**src/rtl/laner_pkg.sv**
```systemverilog
// rtl/laner_pkg.sv - shared playfield geometry, colours, win score and win-sequencer state encoding
package laner_pkg;

   localparam int XSCREEN      = 640;
   localparam int YSCREEN      = 480;
   localparam int NUM_LANES    = 5;
   localparam int LANE_WIDTH   = 80;
   localparam int LANE_START_X = 120;

   localparam int X_W = 10;
   localparam int Y_W = 9;
   localparam int C_W = 9;

   localparam logic [C_W-1:0] COLOR_BLACK = 9'b000_000_000;
   localparam logic [C_W-1:0] COLOR_GREEN = 9'b000_111_000;

   localparam int WIN_SCORE = 333;

   typedef enum logic [2:0] {
      IDLE,
      CLEAR,
      START,
      WAIT_WS,
      HOLD,
      DONE
   } win_state_t;

   // Counter width that stays legal (>= 1 bit) even for a terminal count of 1.
   function automatic int clog2_min1(input int n);
      return (n > 1) ? $clog2(n) : 1;
   endfunction

endpackage

```
**src/rtl/rect_fill_sweeper.sv**
```systemverilog
// rtl/rect_fill_sweeper.sv - raster sweep over a rectangle, one registered pixel write per cycle
module rect_fill_sweeper
   import laner_pkg::*;
#(
   parameter int              X0           = LANE_START_X,
   parameter int              X1           = LANE_START_X + NUM_LANES * LANE_WIDTH - 1,
   parameter int              Y0           = 0,
   parameter int              Y1           = YSCREEN - 1,
   parameter logic [C_W-1:0]  FILL_COLOR   = COLOR_BLACK,
   parameter bit              BORDER_EN    = 1'b0,
   parameter logic [C_W-1:0]  BORDER_COLOR = COLOR_GREEN
) (
   input  logic             Clock,
   input  logic             Resetn,
   input  logic             start,
   output logic [X_W-1:0]   px_x,
   output logic [Y_W-1:0]   px_y,
   output logic [C_W-1:0]   px_color,
   output logic             px_write,
   output logic             last
);

   localparam logic [X_W-1:0] XL0 = X_W'(X0);
   localparam logic [X_W-1:0] XL1 = X_W'(X1);
   localparam logic [Y_W-1:0] YL0 = Y_W'(Y0);
   localparam logic [Y_W-1:0] YL1 = Y_W'(Y1);

   logic [X_W-1:0] cx;
   logic [Y_W-1:0] cy;
   logic           active;
   logic           on_border;
   logic [C_W-1:0] pix_color;

   // Border is two pixels thick on every edge of the rectangle.
   always_comb begin
      on_border = (cx == XL0) || (cx == XL0 + 1'b1) ||
                  (cx == XL1 - 1'b1) || (cx == XL1) ||
                  (cy == YL0) || (cy == YL0 + 1'b1) ||
                  (cy == YL1 - 1'b1) || (cy == YL1);
      pix_color = (BORDER_EN && on_border) ? BORDER_COLOR : FILL_COLOR;
   end

   assign last = active && (cx == XL1) && (cy == YL1);

   always_ff @(posedge Clock) begin
      if (!Resetn) begin
         cx       <= '0;
         cy       <= '0;
         active   <= 1'b0;
         px_x     <= '0;
         px_y     <= '0;
         px_color <= '0;
         px_write <= 1'b0;
      end else begin
         px_write <= active;
         if (active) begin
            px_x     <= cx;
            px_y     <= cy;
            px_color <= pix_color;
         end
         if (start) begin
            cx     <= XL0;
            cy     <= YL0;
            active <= 1'b1;
         end else if (active) begin
            if (last) begin
               active <= 1'b0;
            end else if (cx == XL1) begin
               cx <= XL0;
               cy <= cy + 1'b1;
            end else begin
               cx <= cx + 1'b1;
            end
         end
      end
   end

endmodule

```
**src/rtl/win_sequencer.sv**
```systemverilog
// rtl/win_sequencer.sv - win sequence: clear playfield, run win_screen renderer, hold, report done
// Define WIN_SEQ_BORDER_EN to draw a BORDER_COLOR frame around the cleared area.
module win_sequencer
   import laner_pkg::*;
#(
   parameter int              CLEAR_X0     = LANE_START_X,
   parameter int              CLEAR_X1     = LANE_START_X + NUM_LANES * LANE_WIDTH - 1,
   parameter int              CLEAR_Y0     = 0,
   parameter int              CLEAR_Y1     = YSCREEN - 1,
   parameter logic [C_W-1:0]  CLEAR_COLOR  = COLOR_BLACK,
   parameter int              HOLD_CYCLES  = 50_000_000,
   parameter logic [C_W-1:0]  BORDER_COLOR = COLOR_GREEN
) (
   input  logic             Clock,
   input  logic             Resetn,
   input  logic             win_trigger,
   input  logic             ws_complete,
   input  logic [X_W-1:0]   ws_VGA_x,
   input  logic [Y_W-1:0]   ws_VGA_y,
   input  logic [C_W-1:0]   ws_VGA_color,
   input  logic             ws_VGA_write,
   output logic             ws_enable,
   output logic             busy,
   output logic             done,
   output logic [X_W-1:0]   VGA_x,
   output logic [Y_W-1:0]   VGA_y,
   output logic [C_W-1:0]   VGA_color,
   output logic             VGA_write
);

`ifdef WIN_SEQ_BORDER_EN
   localparam bit BORDER_EN = 1'b1;
`else
   localparam bit BORDER_EN = 1'b0;
`endif

   localparam int             HW        = clog2_min1(HOLD_CYCLES);
   localparam logic [HW-1:0]  HOLD_LAST = HW'(HOLD_CYCLES - 1);

   win_state_t     state, state_n;
   logic           ws_enable_n, busy_n, done_n;
   logic [HW-1:0]  hold_cnt, hold_cnt_n;
   logic           trig_prev, armed, trigger_rise;
   logic           sweep_start, sweep_last;

   logic [X_W-1:0] clr_x;
   logic [Y_W-1:0] clr_y;
   logic [C_W-1:0] clr_color;
   logic           clr_write;

   rect_fill_sweeper #(
      .X0           (CLEAR_X0),
      .X1           (CLEAR_X1),
      .Y0           (CLEAR_Y0),
      .Y1           (CLEAR_Y1),
      .FILL_COLOR   (CLEAR_COLOR),
      .BORDER_EN    (BORDER_EN),
      .BORDER_COLOR (BORDER_COLOR)
   ) u_sweeper (
      .Clock    (Clock),
      .Resetn   (Resetn),
      .start    (sweep_start),
      .px_x     (clr_x),
      .px_y     (clr_y),
      .px_color (clr_color),
      .px_write (clr_write),
      .last     (sweep_last)
   );

   // armed only goes high once the trigger has been seen low, so a level held
   // through reset cannot masquerade as a fresh rising edge.
   assign trigger_rise = win_trigger & ~trig_prev & armed;

   always_ff @(posedge Clock) begin
      if (!Resetn) begin
         trig_prev <= 1'b0;
         armed     <= ~win_trigger;
      end else begin
         trig_prev <= win_trigger;
         if (!win_trigger) begin
            armed <= 1'b1;
         end
      end
   end

   always_ff @(posedge Clock) begin
      if (!Resetn) begin
         state     <= IDLE;
         ws_enable <= 1'b0;
         busy      <= 1'b0;
         done      <= 1'b0;
         hold_cnt  <= '0;
      end else begin
         state     <= state_n;
         ws_enable <= ws_enable_n;
         busy      <= busy_n;
         done      <= done_n;
         hold_cnt  <= hold_cnt_n;
      end
   end

   always_comb begin
      state_n     = state;
      ws_enable_n = ws_enable;
      busy_n      = busy;
      done_n      = done;
      hold_cnt_n  = hold_cnt;
      sweep_start = 1'b0;
      case (state)
         IDLE: begin
            busy_n = 1'b0;
            done_n = 1'b0;
            if (trigger_rise) begin
               sweep_start = 1'b1;
               busy_n      = 1'b1;
               state_n     = CLEAR;
            end
         end
         CLEAR: begin
            if (sweep_last) begin
               state_n = START;
            end
         end
         START: begin
            ws_enable_n = 1'b1;
            state_n     = WAIT_WS;
         end
         WAIT_WS: begin
            if (ws_complete) begin
               hold_cnt_n = '0;
               state_n    = HOLD;
            end
         end
         // enable stays high so the renderer parks in its DONE state
         HOLD: begin
            if (hold_cnt == HOLD_LAST) begin
               ws_enable_n = 1'b0;
               done_n      = 1'b1;
               busy_n      = 1'b0;
               state_n     = DONE;
            end else begin
               hold_cnt_n = hold_cnt + 1'b1;
            end
         end
         DONE: begin
            done_n = 1'b1;
            if (!win_trigger) begin
               done_n  = 1'b0;
               state_n = IDLE;
            end
         end
         default: begin
            state_n = IDLE;
         end
      endcase
   end

   always_comb begin
      if (ws_enable) begin
         VGA_x     = ws_VGA_x;
         VGA_y     = ws_VGA_y;
         VGA_color = ws_VGA_color;
         VGA_write = ws_VGA_write;
      end else begin
         VGA_x     = clr_x;
         VGA_y     = clr_y;
         VGA_color = clr_color;
         VGA_write = clr_write;
      end
   end

endmodule

```
**config.mk**
```make
export PLATFORM = asap7
export DESIGN_NAME = win_sequencer
export DESIGN_NICKNAME = d
export VERILOG_FILES = /design/src/rtl/laner_pkg.sv /design/src/rtl/rect_fill_sweeper.sv /design/src/rtl/win_sequencer.sv
export SDC_FILE = /design/constraint.sdc
export NUM_CORES = 1
export LEC_CHECK = 0
export BUFFER_PORTS_ARGS = -buffer_cell BUFx2_ASAP7_75t_R
export CORE_MARGIN = 1
export CORE_UTILIZATION = 40
export CORNER = TC
export CTS_CLUSTER_SIZE = 40
export DETAILED_ROUTE_END_ITERATION = 7
export GPL_TIMING_DRIVEN = 0
export SETUP_SLACK_MARGIN = 40.0
export SLEW_MARGIN = 20
export SYNTH_ARGS = -nofsm -noshare
export SYNTH_HDL_FRONTEND = slang
export SYNTH_HIERARCHICAL = 1
export SYNTH_MINIMUM_KEEP_SIZE = 0
export SYNTH_SLANG_ARGS = --single-unit
export TNS_END_PERCENT = 30
```
**constraint.sdc**
```tcl
# times in ps, capacitances in fF
create_clock -name Clock -period 340 [get_ports Clock]
set_clock_uncertainty 5 [all_clocks]
set_input_delay 17 -clock Clock [delete_from_list [all_inputs] [get_ports Clock]]
set_output_delay 17 -clock Clock [all_outputs]
set_load 5 [all_outputs]
```
## After elaboration in Yosys (flattened, before gate mapping)

Cells that the tools add are included.

- Add/sub/neg operators: 3
- $mul: 0
- Divide/modulo/power cells: 0
- $lt $le $gt $ge: 0
- Equality and inequality tests: 16
- Shifts and indexed selects: 0
- Muxes and demuxes: 30
- Bitwise logic cells: 6
- Reduce and logical (&&, ||, !) cells: 17

Operator list:

| kind | number |
|---|---|
| 2-to-1 mux 26 bit | 2 |
| case mux 26 bit (2 select lines) | 1 |
| adder 26 x 1 -> 26 bit, second input constant | 1 |
| == test 26 bit, second input constant | 1 |
| 2-to-1 mux 7 bit | 3 |
| 2-to-1 mux 10 bit | 2 |
| 2-to-1 mux 9 bit | 2 |
| case mux 3 bit (6 select lines) | 1 |
| inequality test 2 bit, second input constant | 8 |
| 2-to-1 mux 3 bit | 5 |
| 2-to-1 mux 1 bit | 11 |
| adder 10 x 1 -> 10 bit, second input constant | 1 |
| == test 10 bit, second input constant | 1 |
| AND reduction 2 bit | 5 |
| adder 9 x 1 -> 9 bit, second input constant | 1 |
| == test 9 bit, second input constant | 1 |
| nonzero test 2 bit | 4 |
| == test 3 x 2 -> 1 bit, second input constant | 2 |
| == test 3 bit, second input constant | 2 |
| AND reduction 3 bit | 2 |
| AND reduction 5 bit | 1 |
| NOT 1 bit | 4 |
| case mux 1 bit (2 select lines) | 2 |
| == test 3 x 1 -> 1 bit, second input constant | 1 |
| other kinds (6) | 8 |

- Register bits after elaboration: 74
- Latch bits: 0
- RAM bits: 0
- ROM bits: 0
- Bits of input ports: 33
- Memories kept: 0

## Depth between registers and ports, before layout

Gate-level depths: netlist of run 1.

- Depth in word-level cells: 7
- Gate-level depth with buffers: 9
- Depth with buffers taken out: 8

## Cells and area by module

The synthesis of run 1 kept the hierarchy.

By module, submodules not included:

| module | times used | cells an instance | area an instance (µm²) | sequential area each (µm²) |
|---|---|---|---|---|
| win_sequencer | 1 | 312 | 34.832 | 9.914 |
| rect_fill_sweeper | 1 | 214 | 27.148 | 11.664 |

## Least setup slack after synthesis of run 1

Ideal clock, no wire load.

- Kind: register to register
- Start point: reg hold_cnt[2]
- End point: reg hold_cnt[23]
- Library setup time: 20.4 ps
- Data arrival time: 319.5 ps
- Required time: 314.6 ps
- Path slack: -4.9 ps
- Stages on the path, launching flop included: 9
- Path buffers: 2
- Period minus slack after synthesis: 344.9 ps
- Cells stage by stage: DFFHQNx1 OR5x1 OR5x1 BUFx3 OR2x2 BUFx6f OR4x1 NOR3x1 AO221x1

- Cells in the longest elaborated chain, start to end: 3
- Elaborated cells between the ends (all ways): 6

Ends and longest elaborated chain:

| what | RTL line | RTL |
|---|---|---|
| start: declaration | win_sequencer.sv:42 | `logic [HW-1:0] hold_cnt, hold_cnt_n;` |
| start signal: assignment | win_sequencer.sv:98 | `hold_cnt <= hold_cnt_n;` |
| adder 26 x 1 -> 26 bit / == test 26 bit (equally long branches) | win_sequencer.sv:142, win_sequencer.sv:136 |  |
| 2-to-1 mux 26 bit / inequality test 2 bit (equally long branches) | -- |  |
| case mux 26 bit (2 select lines) / AND reduction 3 bit (equally long branches) | -- |  |

Parallel ways exist; a longest one is shown, timed or not. The select of a mux whose other input is x is not followed.
A chain may end at the register's enable or synchronous reset.

## Final worst setup path of run 1

- Start point: reg hold_cnt[2]
- End point: reg hold_cnt[9]

The elaborated chain is that of the path after synthesis.

==> results of run 1 <==
repair_timing:
action,CTS,global route
endpoints found under the hold margin,9,0
gates resized for setup,21,7
setup buffers,19,7
pin swaps,31,32
gates cloned,4,0
hold buffers,5,0
setup endpoints to repair,76,72
cell usage in the layout (no fill, tap or decap), types with 10 or more instances in the layout:
master / Yosys / final
BUFx2: 33 / 95
DFFHQNx1: 74 / 73
INVx1: 69 / 64
AND2x2: 52 / 51
AO21x1: 51 / 51
BUFx3: 5 / 35
NAND2x1: 34 / 32
OA211x2: 31 / 31
AND3x1: 23 / 23
NOR2x1: 19 / 19
OR3x1: 17 / 17
OA21x2: 17 / 17
OR4x1: 14 / 14
OR5x1: 13 / 13
AOI21x1: 13 / 13
AND4x1: 13 / 12
BUFx4: 0 / 10
sequential cells by signal, indices dropped and copies added (netlist names), 3 cells and up:
signal	flops
hold_cnt	26
state	3
u_sweeper/cx	10
u_sweeper/cy	9
u_sweeper/px_x	10
u_sweeper/px_y	9
synth_stat cells (all sizes together):
cell type	number	area, um2
AO221	4	0.583
OA31	1	0.219
OA21	17	1.74
NAND2	34	2.97
AND3	23	2.01
OR3	17	1.49
DFFHQN	74	21.6
AO21	51	4.46
AO32	3	0.350
INV	69	3.02
OR5	15	1.78
OR2	9	0.787
NOR2	19	1.66
TIELO	1	0.0437
XNOR2	8	1.28
AOI211	3	0.525
OA22	2	0.292
AND5	6	0.700
AOI21	13	1.52
BUF	39	2.99
NOR3	3	0.481
OA211	31	3.62
OAI21	5	0.583
OR4	14	1.43
AND2	52	4.55
AND4	13	1.33
worst max-delay path: stages (launching register included):
cell,delay (ps)
DFFHQNx1,65
OR5x1,61
OR2x2,32
OR5x1,45
BUFx6f,23
NAND2x1,31
BUFx6f,31
OAI21x1,8
OA211x2,37
worst min-delay path by stage:
stage	startpoint	end	slack [ps]	cells after the start
after floorplan	win_trigger	trig_prev$_SDFF_PN0_	18	1
after global placement	win_trigger	trig_prev$_SDFF_PN0_	42	2
after detailed placement	win_trigger	trig_prev$_SDFF_PN0_	42	2
after CTS	win_trigger	trig_prev$_SDFF_PN0_	5	4
after global routing	win_trigger	trig_prev$_SDFF_PN0_	6	4
final	ws_complete	state[1]$_SDFFE_PN0P_	9	4
logic make-up (layout without fill, tap and decap cells):
logic type	count (synthesis)	after routing	synth area share
AND/OR/NAND/NOR	205	205	0.310
AO/OA/AOI/OAI	130	130	0.224
buffers and inverters	108	221	0.0969
flip-flops	74	74	0.348
XOR/XNOR	8	8	0.0207
other	1	9	0.000706
cell type report:
class	count	area, um2	area share
inverter	69	3.09	0.0410
clock buffer	12	1.31	0.0174
buffer	39	3.53	0.0467
tap	90	2.62	0.0348
clock inverter	2	0.146	0.00193
tie	9	0.394	0.00522
sequential	74	21.6	0.286
multi-input combinational	343	35.0	0.464
timing repair buffer	99	7.77	0.103
report_power, final:
group	total [W]	switching, W	internal [W]
combinational	0.000138	0.0000728	0.0000655
clock	0.000157	0.0000864	0.0000704
sequential	0.000281	0.00000733	0.000273
total	0.000576	0.000167	0.000409
metrics by stage:
step | instance area (um2) | hold slack [ps] | util | setup TNS, ps
3_5_place_dp | 69.7 | 42.0 | 0.462 | -390
6_report | 75.5 | 8.60 | 0.500 | -17.4
3_3_place_gp | 69.7 | 42.5 | 0.462 | -352
5_1_grt | 75.5 | 5.54 | 0.500 | -128
2_1_floorplan | 62.4 | 18.0 | - | 0
4_1_cts | 74.6 | 5.49 | 0.494 | -111
layer usage:
metal	vias to the layer above	track usage	routed length (um)
M1	2038	-	-
M2	2632	0.207	621
M3	302	0.141	574
M4	36	0.0192	135
M5	0	0.0293	40
M6	0	0	0
M7	-	0	0
==> run metrics, run 1 <==
share of post-route cells with drive strength above 1=0.442; Hold Vio Cnt, Final=0; Yosys warning total=33; final worst path period share=1.01; initial core utilization=0.411; Slew Limit Headroom=0.718; status=finished, violations left; critical path capture point type=flop; flop-to-flop setup slack=-3 ps; Vert. Die Dim=14.4 um; DP Cell Count=688; Worst Path Required=395 ps; Hold WC Path Type=input pin to flop; crit path time final=343 ps; Final Power=0.000576 W; Mapped Cells=526; CP Class=flop to flop; Ant. Diodes=0; critical-path maximum fanout=6; GRT Overall Usage=0.0808; htree depth=3; RSZ-0062 raised after global routing=true; R2R depth=8; crit path launch=hold_cnt[2]$_SDFFE_PN0P_; fin nets=677; max-slew violations=0; number of DRC markers in iteration 0=143; Least-Margin Pin Slew=90.2 ps; core outline area=151 um2; first-pass GRT wire length=2190 um; crit path to=hold_cnt[9]$_SDFFE_PN0P_; synthesis-to-layout area growth=21.8%; Finished Layout Cells=737; power per cell area=7630 nW/um2; Final setup viols=8; #FFs+latches synth=74; Max Cap Viol=0; Clk pin slew, worst setup/hold paths=24 ps; Final HPWL DP=1010 um; Place WS=-34.9 ps; vias in the first global route=4,569; Worst setup SP type=flop; Cell Area, Synth=62.0 um2; worst skew pair latency=63 ps; failing checks=setup timing; final WL=1370 um; vias=5,008; routed vias/inst=6.80; FILL cells=801; I/O pin cnt=65; Cell Rows=45; mean routed wirelength per cell=1.86 um; Syn Area/Cell=0.118 um2; r2r startpoint=hold_cnt[2]$_SDFFE_PN0P_; CTS max path bufs=2; Antenna Nets Post-Route=0; pin count of the biggest net entering global routing=12; CP arrival=398 ps; P_leak=75.6 nW; maximum vdd ir drop=1930 uV; DR pass1 iterations=4; FMAX=2.91 GHz; placer congestion estimate=0.562; Unique masters post-synth=29; r2r endpoint=hold_cnt[9]$_SDFFE_PN0P_; CTS Root Cell=BUFx4; die span in x=14.4 um; register area share after synthesis=0.348; CTS Buf Count=9; Residual DRC=0; die area=209 um2; TritonCTS clock tree=built; GR Overflow Total=0; setup ws final=-3.49 ps; port bufs=64; clock sink count=74
(Power assumes the default switching activity.)
==> run 2: changes to the inputs <==
- SETUP_SLACK_MARGIN: 40.0 -> 5.0
==> run 2 against run 1 <==
Compared with the run above: highest routed layer unchanged; cell count down 1.6%; routed wire length shrank 3.3%; register-to-register slack gained 9.7 ps; non-clock buffer count fell by 13; total power grew 5.1%; the run now ends clean; hold slack worse by 2.8 ps; critical path depth did not move; worst setup slack gained 9.7 ps; combinational power down 4%.
==> run metrics, run 2 (synthesized netlist as in run 1, its figures left out) <==
crit path time final=334 ps; pin count of the biggest net entering global routing=13; setup ws final=6.23 ps; max reg flops=26; initial core utilization=0.411; RSZ-0062 raised after global routing=true; r2r startpoint=hold_cnt[4]$_SDFFE_PN0P_; FMAX=3.00 GHz; Clk pin slew, worst setup/hold paths=24 ps; power per cell area=8190 nW/um2; final WL=1330 um; Final HPWL DP=1000 um; Worst setup SP type=flop; Vert. Die Dim=14.4 um; CP arrival=382 ps; r2r endpoint=hold_cnt[23]$_SDFFE_PN0P_; TritonCTS clock tree=built; WL M4=116 um; R2R depth=8; max-slew violations=0; number of DRC markers in iteration 0=113; FF+latch area=21.6 um2; critical-path maximum fanout=9; mean routed wirelength per cell=1.83 um; synthesis-to-layout area growth=19.2%; flop-to-flop setup slack=6 ps; Hold WC Path Type=input pin to flop; Final Power=0.000605 W; Antenna Nets Post-Route=0; Cell Rows=45; vias=4,913; Endpoint, Worst Hold=trig_prev$_SDFF_PN0_; Multi-input gate area=34.5 um2; max layer used=M5; core outline area=151 um2; Max Cap Viol=0; hold_ws=5.83 ps; CTS Root Cell=BUFx4; CP Class=flop to flop; first-pass GRT wire length=2110 um; HP Start=win_trigger; CTS max path bufs=2; worst skew pair latency=64 ps; maximum vdd ir drop=1970 uV; final worst path period share=0.982; fin nets=664; Ant. Diodes=0; Design Area, Final=73.9 um2; Place WS=-27.3 ps; largest registers=hold_cnt: 26 flops, u_sweeper/cx: 10 flops, u_sweeper/px_x: 10 flops; DP Area=69.6 um2; Worst Path Required=389 ps; GR Overflow Total=0; Residual DRC=0; Slew Limit Headroom=0.686; status=finished clean; WL M3=549 um; die span in x=14.4 um; clock sink count=74; port bufs=64; Least-Margin Pin Slew=100 ps; most frequent cells in the layout=BUFx2 (101), DFFHQNx1 (72), INVx1 (69), AND2x2 (51), AO21x1 (51); routed vias/inst=6.78; Final setup viols=0; vias in the first global route=4,373; GRT Overall Usage=0.0778; Hold Vio Cnt, Final=0; hold path depth=4; placer congestion estimate=0.550; P_leak=72.6 nW; DR pass1 iterations=3; most flop-heavy register=hold_cnt; die area=209 um2; critical path capture point type=flop; wl on M2=618 um; CTS Buf Count=9; commonest non-fill, non-tap cell in the layout=BUFx2; share of post-route cells with drive strength above 1=0.417; FILL cells=811; I/O pin cnt=65; htree depth=3
==> run 2: changes by cell type in the layout (fill, tap and decap cells not counted), moves of 2 or more <==
cell	change
INVx1	+5
BUFx6f	-3
AND5x2	-2
BUFx2	+6
INVx2	-5
AND5x1	+2
BUFx3	-16
==> run 2: how the worst max path moves through the flow <==
stage          cells after the start  slack [ps]                   endpoint                    startpoint
6_report                           8           6  hold_cnt[23]$_SDFFE_PN0P_      hold_cnt[4]$_SDFFE_PN0P_
5_1_grt                            8          -3  hold_cnt[10]$_SDFFE_PN0P_      hold_cnt[4]$_SDFFE_PN0P_
4_1_cts                            8         0.5      state[1]$_SDFFE_PN0P_  u_sweeper/cx[5]$_SDFFE_PN0P_
3_5_place_dp                       8         -27   hold_cnt[6]$_SDFFE_PN0P_      hold_cnt[0]$_SDFFE_PN0P_
3_3_place_gp                       8         -25   hold_cnt[6]$_SDFFE_PN0P_      hold_cnt[0]$_SDFFE_PN0P_
2_1_floorplan                      8           2  hold_cnt[23]$_SDFFE_PN0P_      hold_cnt[2]$_SDFFE_PN0P_
==> run 2: timing repair <==
item	in CTS	in global routing
resized for setup	9	4
pin swaps	1	19
hold buffers	5	0
setup endpoints to repair	22	21
setup buffers	11	7
endpoints found under the hold margin	10	0
==> run 2: layout make-up <==
| type | instances | area share |
|---|---|---|
| clock buffers | 12 | 0.0227 |
| repair buffers | 86 | 0.0882 |
| well taps | 90 | 0.0355 |
| plain buffers | 39 | 0.0454 |
| inverters | 69 | 0.0409 |
| flip-flops and latches | 74 | 0.292 |
| tie cells | 9 | 0.00533 |
| clock inverters | 3 | 0.00296 |
| multi-input cells | 343 | 0.467 |
==> run 2: critical path, cell delays in order, from the launching register on <==
cell      delay (ps)
DFFHQNx1          60
OR5x1             57
OR5x1             41
BUFx3             25
OR2x2             26
BUFx6f            21
OR4x1             44
NOR3x1            16
AO221x1           27
==> run 2: report_power, final <==
group / total (W) / internal [W] / switching (W)
logic: 0.000132 / 0.0000615 / 0.0000705
registers: 0.000280 / 0.000273 / 0.00000739
clock network: 0.000193 / 0.0000979 / 0.0000948
==> run 2: through the flow <==
stage / TNS, ps / util / std cells
2_1_floorplan: 0 / - / 534
3_3_place_gp: -272 / 0.461 / 688
3_5_place_dp: -320 / 0.461 / 688
4_1_cts: 0 / 0.485 / 719
5_1_grt: -4.90 / 0.490 / 725
6_report: 0 / 0.490 / 725
==> run 2: per-layer routing <==
layer,vias up,global-route usage
M6,0,0
M3,249,0.129
M4,39,0.0211
M7,-,0
M2,2612,0.206
M5,0,0.0269
M1,2013,-
==> run 3: changes to the inputs <==
- ABC_AREA: not set -> 1
==> run 3 against run 2 <==
Compared with the run above: combinational power rose to 3.0 times the previous value; first-iteration DRC count fell by 29%; synthesized cell count rose by 19%; largest power group is now combinational logic; highest routed layer unchanged.
==> run metrics, run 3 <==
Yosys top cell area share=0.298; Hold WC Path Type=input pin to flop; Cell Area, Synth=72.3 um2; max reg flops=26; die area=239 um2; largest registers=hold_cnt: 26 flops, u_sweeper/cx: 10 flops, u_sweeper/px_x: 10 flops; sequential power share=0.367; post-route core utilization=0.470; mean routed wirelength per cell=1.64 um; Clk pin slew, worst setup/hold paths=24 ps; crit path time final=323 ps; Post-synth ARST share=0; pin count of the biggest net entering global routing=13; clock sink count=74; Worst setup SP type=flop; CTS max path bufs=2; max-slew violations=0; critical-path maximum fanout=5; CP arrival=371 ps; Logic pwr share=0.443; most flop-heavy register=hold_cnt; Slew Limit Headroom=0.725; P_leak=76.9 nW; FILL cells=987; final worst path period share=0.950; status=finished clean; commonest non-fill, non-tap cell in the layout=BUFx2; Vert. Die Dim=15.4 um; Syn Area/Cell=0.116 um2; RSZ-0062 raised after global routing=true; routed vias/inst=6.23; CP Class=flop to flop; first-pass GRT wire length=2240 um; most frequent cells in the layout=BUFx2 (104), INVx1 (73), DFFHQNx1 (73), NAND2x1 (65), AOI21x1 (58); placer congestion estimate=0.538; Cell Int Power=0.000537 W; register area share after synthesis=0.298; Worst Path Required=388 ps; fin nets=759; Residual DRC=0; initial core utilization=0.408; Finished Layout Cells=828; Net Sw Frac=0.393; htree depth=3; Final HPWL DP=1060 um; I/O pin cnt=65; worst skew pair latency=64 ps; synthesis-to-layout area growth=15.2%; flop-to-flop setup slack=17 ps; clock power share=0.190; Final setup viols=0; DP Cell Count=795; area leader, netlist=DFFHQNx1; TritonCTS clock tree=built; FMAX=3.10 GHz; Final Power=0.000885 W; GRT Overall Usage=0.0704; Mapped Cells=625; Antenna Nets Post-Route=0; die span in x=15.4 um; CTS Root Cell=BUFx4; power per cell area=10,600 nW/um2; top post-synthesis cells by count=DFFHQNx1 (74), INVx1 (74), NAND2x1 (65); Max Cap Viol=0; Area contributors post-synth=DFFHQNx1 (30%), AOI21x1 (9.4%), NAND2x1 (7.9%); Ant. Diodes=0; Setup TNS Final=0 ps; Cell Rows=49; CTS Buf Count=9; core outline area=177 um2; share of post-route cells with drive strength above 1=0.366; P_sw=0.000347 W; port bufs=64; maximum vdd ir drop=2900 uV; number of DRC markers in iteration 0=80; Unique masters post-synth=31; #FFs+latches synth=74; vias in the first global route=4,870; vias=5,158; final WL=1360 um; DR pass1 iterations=4; critical path capture point type=flop; Least-Margin Pin Slew=87.9 ps; GR Overflow Total=0; Hold Vio Cnt, Final=0; top_reg_cell synth=DFFHQNx1; Yosys warning total=33
==> run 3: routing by layer <==
layer	track usage	vias up	wire (um)
M7	0	-	0
M6	0	0	0
M5	0.0212	0	32
M4	0.0183	30	94
M3	0.127	177	596
M2	0.177	2753	636
M1	-	2198	-
==> run 3: metrics by stage <==
step           setup slack (ps)  hold slack [ps]  instance area, um2
6_report                   16.9             3.74                83.3
5_1_grt                    2.21             1.66                83.3
4_1_cts                    4.74             1.14                82.5
3_5_place_dp              -3.88             28.9                80.2
3_3_place_gp              -2.97             28.6                80.2
2_1_floorplan              15.2             6.28                72.7
==> run 3: final cells by class <==
cell class / instances / area (um2) / share of cell area
Tie cell: 9 / 0.394 / 0.00473
Multi-Input combinational cell: 432 / 44.2 / 0.530
Timing Repair Buffer: 82 / 6.14 / 0.0737
Buffer: 35 / 2.71 / 0.0326
Clock buffer: 12 / 1.31 / 0.0158
Clock inverter: 3 / 0.277 / 0.00333
Tap cell: 98 / 2.86 / 0.0343
Inverter: 83 / 3.82 / 0.0459
Sequential cell: 74 / 21.6 / 0.259
==> run 3: cells by family after synthesis <==
kind of cell / count (synthesis) / synth area share
simple gates: 248 / 0.328
compound gates: 168 / 0.247
buf+inv: 118 / 0.0901
flops: 74 / 0.298
xor+xnor: 16 / 0.0355
other cells: 1 / 0.000605
==> run 3: final timing paths <==
kind | from | end | cells after the start
hold reg to reg | done$_SDFFE_PN0P_ | done$_SDFFE_PN0P_ | 1
setup reg to reg | u_sweeper/cx[6]$_SDFFE_PN0P_ | state[2]$_SDFFE_PN0P_ | 11
hold / removal | Resetn | state[2]$_SDFFE_PN0P_ | 4
setup / recovery | u_sweeper/cx[6]$_SDFFE_PN0P_ | state[2]$_SDFFE_PN0P_ | 11
==> run 3: timing repair <==
item                                   CTS  global route
pin swaps                                0             1
setup endpoints to repair                2            16
setup buffers                            2             9
resized for setup                        2             0
endpoints found under the hold margin    6             0
hold buffers                             7             0
==> run 3: power groups by stage <==
stage          Clock [W]  Sequential [W]  Combinational [W]
6_report        0.000168        0.000325           0.000392
5_1_grt         0.000178        0.000327           0.000411
4_1_cts         0.000170        0.000326           0.000385
3_5_place_dp           0        0.000337           0.000381
3_3_place_gp           0        0.000337           0.000379
2_1_floorplan          0        0.000335           0.000315
==> run 3: worst max-delay path: stages (launching register included) <==
cell	delay [ps]
DFFHQNx2	77
NAND2x1	25
NOR3x1	22
NAND2x2	24
NOR2x2	17
AND2x2	24
INVx1	8
AND3x1	29
NOR2x1	13
AND2x2	29
AOI21x1	14
OA21x2	23
